$ cat config.mk
export PLATFORM = ihp-sg13g2
export DESIGN_NAME = line_fifo_scheduler
export DESIGN_NICKNAME = d
export VERILOG_FILES = /design/src/rtl/line_fifo_scheduler.sv
export SDC_FILE = /design/constraint.sdc
export NUM_CORES = 1
export LEC_CHECK = 0
export BUFFER_PORTS_ARGS = -buffer_cell sg13g2_buf_2
export CAP_MARGIN = 20
export CORE_MARGIN = 24
export CORE_UTILIZATION = 35
export CTS_CLUSTER_DIAMETER = 50
export CTS_CLUSTER_SIZE = 6
export DETAILED_ROUTE_END_ITERATION = 10
export SYNTH_ARGS = -nofsm -noshare
export SYNTH_HDL_FRONTEND = slang
export SYNTH_SLANG_ARGS = --single-unit
$ cat constraint.sdc
create_clock -name clk -period 3.7 [get_ports clk]
set_input_delay 0.37 -clock clk [delete_from_list [all_inputs] [get_ports clk]]
set_output_delay 0.37 -clock clk [all_outputs]
set_load 0.005 [all_outputs]
$ cat src/rtl/line_fifo_scheduler.sv
`default_nettype none
// +----------------------------------------------------------------------+
// | line_fifo_scheduler: row/col FIFO loader and row/col pass sequencer  |
// | Rev 1.0                                                              |
// +----------------------------------------------------------------------+
module line_fifo_scheduler #(
  parameter int DATA_WIDTH = 16,
  parameter int DEPTH      = 1024
) (
  input  logic                  clk,
  input  logic                  rst,
  input  logic                  parse_write,
  input  logic [DATA_WIDTH-1:0] parse_line,
  input  logic                  parse_row,
  input  logic                  parsed,
  input  logic                  solve_rd_req,
  output logic                  solve_rd_vld,
  output logic [DATA_WIDTH-1:0] solve_rd_data,
  input  logic                  solve_wr,
  input  logic [DATA_WIDTH-1:0] solve_wr_data,
  input  logic                  solved,
  output logic                  pass_row,
  output logic                  pass_done,
  output logic                  no_progress,
  output logic                  overflow,
  output logic [1:0]            state,
  output logic [DATA_WIDTH-1:0] fr_din,
  output logic [DATA_WIDTH-1:0] fc_din,
  output logic                  fr_wr,
  output logic                  fc_wr,
  output logic                  fr_rd,
  output logic                  fc_rd,
  input  logic [DATA_WIDTH-1:0] fr_dout,
  input  logic [DATA_WIDTH-1:0] fc_dout,
  input  logic                  fr_full,
  input  logic                  fc_full,
  input  logic                  fr_empty,
  input  logic                  fc_empty,
  output logic                  fifo_srst
);

  localparam int c_CW = $clog2(DEPTH + 1);
  localparam int c_TW = c_CW + 1;

  typedef enum logic [1:0] {
    ST_LOAD  = 2'd0,
    ST_ROW   = 2'd1,
    ST_COL   = 2'd2,
    ST_FLUSH = 2'd3
  } state_t;

  state_t            r_state, w_state_nxt;
  logic [c_CW-1:0]   r_cnt_r, r_cnt_c, r_remaining;
  logic [c_CW-1:0]   w_cnt_r_nxt, w_cnt_c_nxt;
  logic [c_TW-1:0]   r_rd_tally, r_pb_tally, w_rd_tally_nxt, w_pb_tally_nxt;
  logic              r_rd_vld, r_rd_row, r_no_progress, r_overflow;
  logic              w_load, w_in_pass, w_row_act, w_col_act, w_pass_end;
  logic              w_fr_wr_req, w_fc_wr_req, w_rd_ok, w_rd, w_drop, w_pass_entry;

  always_comb begin
    w_load      = !rst && (r_state == ST_LOAD);
    w_in_pass   = (r_state == ST_ROW) || (r_state == ST_COL);
    w_row_act   = !rst && (r_state == ST_ROW);
    w_col_act   = !rst && (r_state == ST_COL);
    // A pass may only end once the last requested word has been delivered
    w_pass_end  = w_in_pass && (r_remaining == '0) && !r_rd_vld;

    w_fr_wr_req = (w_load && parse_write && parse_row)  || (w_row_act && solve_wr);
    w_fc_wr_req = (w_load && parse_write && !parse_row) || (w_col_act && solve_wr);
    fr_wr       = w_fr_wr_req && !fr_full;
    fc_wr       = w_fc_wr_req && !fc_full;
    w_drop      = (w_fr_wr_req && fr_full) || (w_fc_wr_req && fc_full);
    fr_din      = w_load ? parse_line : solve_wr_data;
    fc_din      = w_load ? parse_line : solve_wr_data;

    w_rd_ok     = solve_rd_req && (r_remaining != '0);
    fr_rd       = w_row_act && w_rd_ok && !fr_empty;
    fc_rd       = w_col_act && w_rd_ok && !fc_empty;
    w_rd        = fr_rd || fc_rd;

    w_cnt_r_nxt     = r_cnt_r + c_CW'(fr_wr) - c_CW'(fr_rd);
    w_cnt_c_nxt     = r_cnt_c + c_CW'(fc_wr) - c_CW'(fc_rd);
    w_rd_tally_nxt  = r_rd_tally + c_TW'(w_rd);
    w_pb_tally_nxt  = r_pb_tally + c_TW'(w_in_pass && solve_wr);
  end

  always_comb begin
    w_state_nxt = r_state;
    case (r_state)
      ST_LOAD:  if (parsed) w_state_nxt = ST_ROW;
      ST_ROW:   if (solved) w_state_nxt = ST_FLUSH;
                else if (w_pass_end) w_state_nxt = ST_COL;
      ST_COL:   if (solved) w_state_nxt = ST_FLUSH;
                else if (w_pass_end) w_state_nxt = ST_ROW;
      ST_FLUSH: w_state_nxt = ST_LOAD;
      default:  w_state_nxt = ST_LOAD;
    endcase
    w_pass_entry = (w_state_nxt != r_state) &&
                   ((w_state_nxt == ST_ROW) || (w_state_nxt == ST_COL));
  end

  always_ff @(posedge clk) begin
    if (rst) begin
      r_state       <= ST_LOAD;
      r_cnt_r       <= '0;
      r_cnt_c       <= '0;
      r_remaining   <= '0;
      r_rd_tally    <= '0;
      r_pb_tally    <= '0;
      r_rd_vld      <= 1'b0;
      r_rd_row      <= 1'b0;
      r_no_progress <= 1'b0;
      r_overflow    <= 1'b0;
    end else begin
      r_state <= w_state_nxt;
      if ((w_state_nxt == ST_FLUSH) || (r_state == ST_FLUSH)) begin
        r_cnt_r     <= '0;
        r_cnt_c     <= '0;
        r_remaining <= '0;
        r_rd_vld    <= 1'b0;
        r_rd_row    <= 1'b0;
      end else begin
        r_cnt_r  <= w_cnt_r_nxt;
        r_cnt_c  <= w_cnt_c_nxt;
        r_rd_vld <= w_rd;
        r_rd_row <= fr_rd;
        // Snapshot includes a write landing on the entry edge (e.g. with parsed)
        if (w_pass_entry)
          r_remaining <= (w_state_nxt == ST_ROW) ? w_cnt_r_nxt : w_cnt_c_nxt;
        else if (w_rd)
          r_remaining <= r_remaining - c_CW'(1);
      end

      if ((r_state == ST_COL) && (w_state_nxt == ST_ROW) &&
          (w_rd_tally_nxt != '0) && (w_pb_tally_nxt == w_rd_tally_nxt))
        r_no_progress <= 1'b1;

      if (w_pass_entry && (w_state_nxt == ST_ROW)) begin
        r_rd_tally <= '0;
        r_pb_tally <= '0;
      end else begin
        r_rd_tally <= w_rd_tally_nxt;
        r_pb_tally <= w_pb_tally_nxt;
      end

      if (w_drop) r_overflow <= 1'b1;
    end
  end

  assign state         = r_state;
  assign pass_row      = rst || (r_state != ST_COL);
  assign pass_done     = w_pass_end && !rst && !solved;
  assign no_progress   = r_no_progress;
  assign overflow      = r_overflow;
  assign solve_rd_vld  = r_rd_vld;
  assign solve_rd_data = r_rd_row ? fr_dout : fc_dout;
  assign fifo_srst     = rst || (r_state == ST_FLUSH);

endmodule
`default_nettype wire

==> results of run 1 <==
-- final cells by class --
| cell class | instances | area (sq um) | share of cell area |
|---|---|---|---|
| inverter | 23 | 127 | 0.0119 |
| clock buffer | 17 | 749 | 0.0701 |
| multi-input combinational | 436 | 4860 | 0.455 |
| sequential | 63 | 3090 | 0.289 |
| tie | 63 | 457 | 0.0428 |
| clock inverter | 1 | 5.44 | 0.000509 |
| timing repair buffer | 159 | 1400 | 0.131 |
-- report_power, final --
part	switching, mW	internal (mW)
sequential	0.0357	0.985
clock	0.246	0.646
combinational	0.306	0.228
total	0.588	1.86
-- per-stage QoR --
step / worst slack [ps] / hold WS [ps] / instances / instance area (sq um) / power (mW)
detailed placement: 1540 / 303 / 744 / 9930 / 1.56
floorplan: 1990 / 275 / 646 / 9100 / 1.44
finish: 1490 / 310 / 762 / 10700 / 2.45
CTS: 1520 / 295 / 762 / 10700 / 2.46
global route: 1340 / 285 / 762 / 10700 / 2.54
global placement: 1680 / 305 / 744 / 9930 / 1.56
-- logic make-up after synthesis --
group	Yosys count	share of synthesized area
other cells	1	0.000839
compound gates	88	0.104
simple gates	251	0.279
mux	38	0.0799
buf+inv	84	0.0803
xor+xnor	59	0.0990
flops	63	0.357
-- registers in the layout (all words and copies together) (netlist names) --
name / count
r_rd_row: 1
r_pb_tally: 12
solve_rd_vld: 1
r_remaining: 11
state: 2
r_cnt_r: 11
overflow: 1
no_progress: 1
r_rd_tally: 12
r_cnt_c: 11
-- critical path, cell delays in order (launching register included) --
cell and delay [ps]:
dfrbpq_1 230, nor4_2 260, nand4_1 400, o21ai_1 400
buf_1 230, or2_2 140, buf_1 160, a21oi_1 80
a221oi_1 130, nor2_1 60
-- layer usage --
layer / vias to the layer above / routed length, microns / track usage
Metal3: 78 / 10700 / 0.116
Metal4: 2 / 299 / 0
Metal2: 1999 / 9140 / 0.137
Metal1: 2358 / - / -
Metal5: - / 2 / 0
-- final timing paths --
check                                                 start                           to  slack, ps
worst max-delay path            r_remaining[3]$_SDFFE_PP0P_  r_remaining[9]$_SDFFE_PP0P_       1490
worst min-delay path                  overflow$_SDFFE_PP0P_        overflow$_SDFFE_PP0P_        310
worst max register to register  r_remaining[3]$_SDFFE_PP0P_  r_remaining[9]$_SDFFE_PP0P_       1490
worst min register to register        overflow$_SDFFE_PP0P_        overflow$_SDFFE_PP0P_        310
-- placed cells by master, fill, tap and decap left out, types with 20 or more instances in the layout --
master and n:
nand3_1 21, o21ai_1 30, and2_1 22, xnor2_1 39, a21oi_1 30, buf_2 135, buf_1 24, mux2_1 37
xor2_1 20, inv_1 23, tiehi 63, nand2_1 20, dfrbpq_1 63, nor3_1 25, nor2_1 59
==> summary.txt, run 1 <==
Timing
  • Period Utilization, post-route: 0.596
  • Clock skew: 4.89 ps
  • Crit path time final: 2210 ps
  • Final count of pins violating max slew: 0
  • Fmax: 453 MHz
  • Final setup violation count: 0
  • Fin. Hold Viols: 0
  • Slew margin rel.: 0.845
  • Max-fanout violation count: 1
  • Setup tns final: 0 ps
  • Worst slew pin tran: 389 ps
  • RSZ-0062 raised after global routing: false

Clocking
  • CTS tree: built
  • Clock Root Buffer: buf_8
  • H-tree lvl count: 4
  • Worst-Skew Late Latency: 290 ps
  • Cts bufs inserted: 17
  • Clk pin slew, worst setup/hold paths: 30 ps
  • Hold Buf Count CTS: 0
  • # Post-CTS Setup Buffers: 0
  • Post-CTS Resized: 0
  • Clock sink count: 63
  • Max Root-Sink Buffers: 2

Floorplanning
  • Initial Utilization: 0.365
  • Chip width: 205 microns
  • # rows: 40
  • Num ports: 136
  • Total core area: 23700 sq um
  • Die area: 42100 sq um
  • Well tap count: 0
  • Die H: 205 microns

Critical path
  • Crit path kind: flip-flop to flip-flop
  • CP Launch Type: flip-flop
  • Critical Path AT: between 2000 and 2500 ps
  • CP endpoint kind: flip-flop
  • Worst endpoint required time: 3870 ps
  • Crit-path max FO: 8
  • Cells on worst reg2reg path: 9

GRT
  • Largest net degree at the start of global routing: 17
  • Initial antenna violation count: 0
  • Total grt overflow: 0
  • Global-route wire length before repair: 30100 microns
  • Total GRT Usage: 0.0628
  • Number of global-route vias before repair: 4459

Synth
  • Post-synth top area share: 0.357
  • Register area share after synthesis: 0.357
  • Cell variety after synth: 40
  • Synthesized area per cell: 14.8 sq um
  • Mapped cell area: 8650 sq um
  • Most instantiated cells after synthesis: dfrbpq_1 (63), nor2_1 (59), buf_1 (41), xnor2_1 (39), mux2_1 (37)
  • Syn. warnings: 1
  • Ys flop type: dfrbpq_1
  • Flops & latches, synth: 63
  • Largest cells by area after synthesis: dfrbpq_1 (36%), mux2_1 (7.8%), xnor2_1 (6.5%)
  • Synth area leader: dfrbpq_1
  • Synth Instances: 584
  • Top-count cell post-synth: dfrbpq_1

Finish
  • Ant diodes: 0
  • Final Core Density: 0.450
  • Nets: 839
  • P&R area growth vs syn: 23.5%
  • Filler Cells Inserted: 1425
  • Share of layout cells above drive strength 1: 0.230

Pwr
  • Pleak: about 870 nW
  • Peak supply drop: 0.00622 V
  • PD cells: ~230 nW/um^2

Min path
  • Worst hold stages: 2
  • Min-delay worst type: flip-flop to flip-flop

Flow run
  • Max_cap viols: 0

Routing
  • Final WL: 20100 microns
  • Via count: 4437
  • Vias per Instance: 5.82
  • Remaining antenna violation count: 0
  • Initial drt markers: 234
  • DR DRC count: 0
  • Initial DRT Pass Iterations: 4
  • Drt wl/cell: 26.4 microns

Run status
  • Outcome: finished with violations
  • Failing checks: fanout limit

Place
  • Final HPWL DP: 16900 microns
  • Final Wtd Congestion: 0.672
  • I/O Buffers: 135
Note: power is estimated with default switching activity, not from simulation.
==> run 2, diff against run 1 <==
Clock period 3.7 ns to 1.8 ns, I/O delays scaled along.
==> run 2 against run 1 <==
  * The flow still finishes with violations (fanout limit)
  * Die area did not move
  * Setup slack got worse by 1300 ps
  * Total power grew 110%
  * Routed wire length increased by 4.4%
  * Count of clock-buffer cells in the layout is the same
  * Register-to-register slack worse by 1300 ps
  * First-iteration DRC count shrank 8.1%
  * Combinational power rose by 130%
  * Non-clock buffer count rose by 41
  * Worst hold slack got worse by 190 ps
  * Core utilization rose by 1.6 points
  * Critical path depth rose by 1
  * Critical endpoint is now r_remaining[10]$_SDFFE_PP0P_
  * Largest power group unchanged
==> summary.txt, run 2 (synthesis results as in run 1) <==
Place
  • Dpl cell area: 10200 sq um (+2.3%)
  • Pre-CTS setup slack: 25.9 ps (-1510 ps)
  • Final HPWL DP: 17700 microns (+4.6%)
  • I/O Buffers: 135 (unchanged)
  • Final Wtd Congestion: 0.665 (-0.92%)

Finish
  • Design area: 11100 sq um (+3.6%)
  • Top Registers: r_pb_tally x12, r_rd_tally x12
  • Most common cell after layout, fill and taps aside: buf_2
  • Ant diodes: 0 (unchanged)
  • Nets: 880 (+4.9%)
  • Share of layout cells above drive strength 1: 0.240 (+0.0107)
  • P&R area growth vs syn: 27.9%
  • Most frequent cells in the layout: buf_2 (142), tiehi (63), dfrbpq_1 (61)

Critical path
  • CP Launch Type: flip-flop
  • Crit-path max FO: 8 (unchanged)
  • CP max-delay cell: dfrbpq_2
  • WP buf/inv: 2 (unchanged)
  • Slowest cell delay on critical path: 230 ps (-170 ps)
  • Top cell family by delay on the critical path: simple AND/OR/NAND/NOR gates
  • Worst endpoint required time: 1970 ps (-1900 ps)
  • R2R Setup Slk: 150 ps (-1350 ps)
  • Critical Path AT: 1830 ps (-550 ps)
  • Worst flop-to-flop path startpoint: state[0]$_SDFF_PP0_
  • CP endpoint kind: flip-flop
  • Crit path kind: flip-flop to flip-flop
  • Cells on worst reg2reg path: 10 (+1)
  • Most used cell, CP: a21oi_1
  • CP Launch Point: state[0]$_SDFF_PP0_
  • Worst-path cell chain: buf_2 -> nand3b_1 -> a21oi_1 -> and2_1 -> nand2b_1 -> buf_1 -> nor4_1 -> a21oi_1 -> a221oi_1 -> o21ai_1
  • Reg2reg end: r_remaining[10]$_SDFFE_PP0P_

Pwr
  • Peak supply drop: 0.00943 V (+52%)
  • Clock power share: 0.355 (-0.010)
  • Cell-internal power: 3.90 mW (+110%)
  • Pleak: 850 nW (-2.8%)
  • Logic pwr share: 0.236 (+0.018)
  • PD cells: 465 nW/um^2 (+100%)
  • Total power draw: 5.14 mW (+110%)
  • Sw Share: 0.242 (+0.00138)
  • Sw Pwr: 1.24 mW (+110%)
  • Register share of total power: 0.409 (-0.008)

Timing
  • Final count of pins violating max slew: 0 (unchanged)
  • Crit path time final: 1650 ps (-554 ps)
  • Smallest hold slack: 124 ps (-186 ps)
  • Worst slew pin tran: 323 ps (-66.3 ps)
  • Period Utilization, post-route: 0.918 (+0.322)
  • RSZ-0062 raised after global routing: false
  • Max-fanout violation count: 1 (unchanged)
  • Final setup violation count: 0 (unchanged)
  • Fin. Hold Viols: 0 (unchanged)
  • Clock skew: 12.9 ps (+8.02 ps)
  • Final WS setup: 148 ps (-1350 ps)
  • Fmax: 605 MHz (+34%)
  • Slew margin rel.: 0.871 (+0.0264)
  • Setup tns final: 0 ps (unchanged)

Routing
  • Initial DRT Pass Iterations: 4 (unchanged)
  • Final WL: 21000 microns (+4.4%)
  • Remaining antenna violation count: 0 (unchanged)
  • Drt wl/cell: 26.1 microns (-0.89%)
  • DR DRC count: 0 (unchanged)
  • Via count: 4562 (+2.8%)
  • Vias per Instance: 5.68 (-2.4%)
  • Initial drt markers: 215 (-8.1%)

Floorplanning
  • Total core area: 23700 sq um (unchanged)
  • Chip width: 205 microns (unchanged)
  • # rows: 40 (unchanged)
  • Num ports: 136 (unchanged)
  • Initial Utilization: 0.365 (unchanged)
  • Die H: 205 microns (unchanged)
  • Well tap count: 0 (unchanged)
  • Die area: 42100 sq um (unchanged)

Min path
  • Hold EP: overflow$_SDFFE_PP0P_
  • Worst hold stages: 3 (+1)
  • Min-delay worst type: input pin to flip-flop
  • Worst hold path startpoint: fc_full

Clocking
  • CTS tree: built
  • H-tree lvl count: 4 (unchanged)
  • Clock Root Buffer: buf_8
  • Clock sink count: 63 (unchanged)
  • Max Root-Sink Buffers: 2 (unchanged)
  • Hold Buf Count CTS: 0 (unchanged)
  • Worst-Skew Late Latency: 300 ps (about the same)
  • Clk pin slew, worst setup/hold paths: 30 ps (about the same)
  • Cts bufs inserted: 17 (unchanged)

GRT
  • Largest net degree at the start of global routing: 17 (unchanged)
  • Number of global-route vias before repair: 4627 (+3.8%)
  • Initial antenna violation count: 0 (unchanged)
  • Total GRT Usage: 0.0652 (+0.00233)
  • Global-route wire length before repair: 31100 microns (+3.2%)
  • Total grt overflow: 0 (unchanged)

Run status
  • Outcome: finished with violations
  • Failing checks: fanout limit

Flow run
  • Max_cap viols: 0 (unchanged)
## run 2: final cells by class
type                       instances  area [sq um]
timing repair buffer             200          1720
tie                               63           457
inverter                          23           127
sequential                        63          3090
multi-input combinational        436          4920
clock buffer                      17           749
fill                            1447         12700
clock inverter                     1          5.44
## run 2: worst min-delay path, stage by stage
cell and delay [ps]:
buf_2 60, a221oi_1 70, nor2_1 40
## run 2: power by group through the flow
stage | logic (mW) | clock network (mW) | registers (mW)
after global placement | 1.16 | 0 | 2.11
after detailed placement | 1.15 | 0 | 2.12
after floorplan | 0.870 | 0 | 2.08
after global routing | 1.33 | 1.93 | 2.11
after CTS | 1.16 | 1.86 | 2.10
final | 1.21 | 1.83 | 2.11
## run 2: stage by stage
stage	std cells	util
CTS	793	0.460
global route	803	0.466
floorplan	646	-
detailed placement	775	0.428
finish	803	0.466
global placement	775	0.428
## run 2: what timing repair did
| item | 4_1_cts | 5_1_grt |
|---|---|---|
| setup endpoints to repair | 0 | 26 |
| resized for setup | 0 | 14 |
| setup buffers | 0 | 10 |
## run 2: worst max-delay path by stage
stage / cells past startpoint / to / slack, ps
global placement: 9 / r_remaining[10]$_SDFFE_PP0P_ / 30
CTS: 8 / no_progress$_SDFFE_PP0P_ / 20
floorplan: 9 / no_progress$_SDFFE_PP0P_ / 200
finish: 10 / r_remaining[10]$_SDFFE_PP0P_ / 150
global route: 10 / r_remaining[3]$_SDFFE_PP0P_ / 10
detailed placement: 8 / no_progress$_SDFFE_PP0P_ / 30
## run 2: metal layers
metal / wire length, microns / share of wire / global-route usage / vias up
Metal1: - / - / - / 2440
Metal2: 9390 / 0.45 / 0.144 / 2008
Metal3: 10900 / 0.52 / 0.119 / 108
Metal4: 674 / 0.032 / 0 / 6
Metal5: 51 / 0.0024 / 0 / -
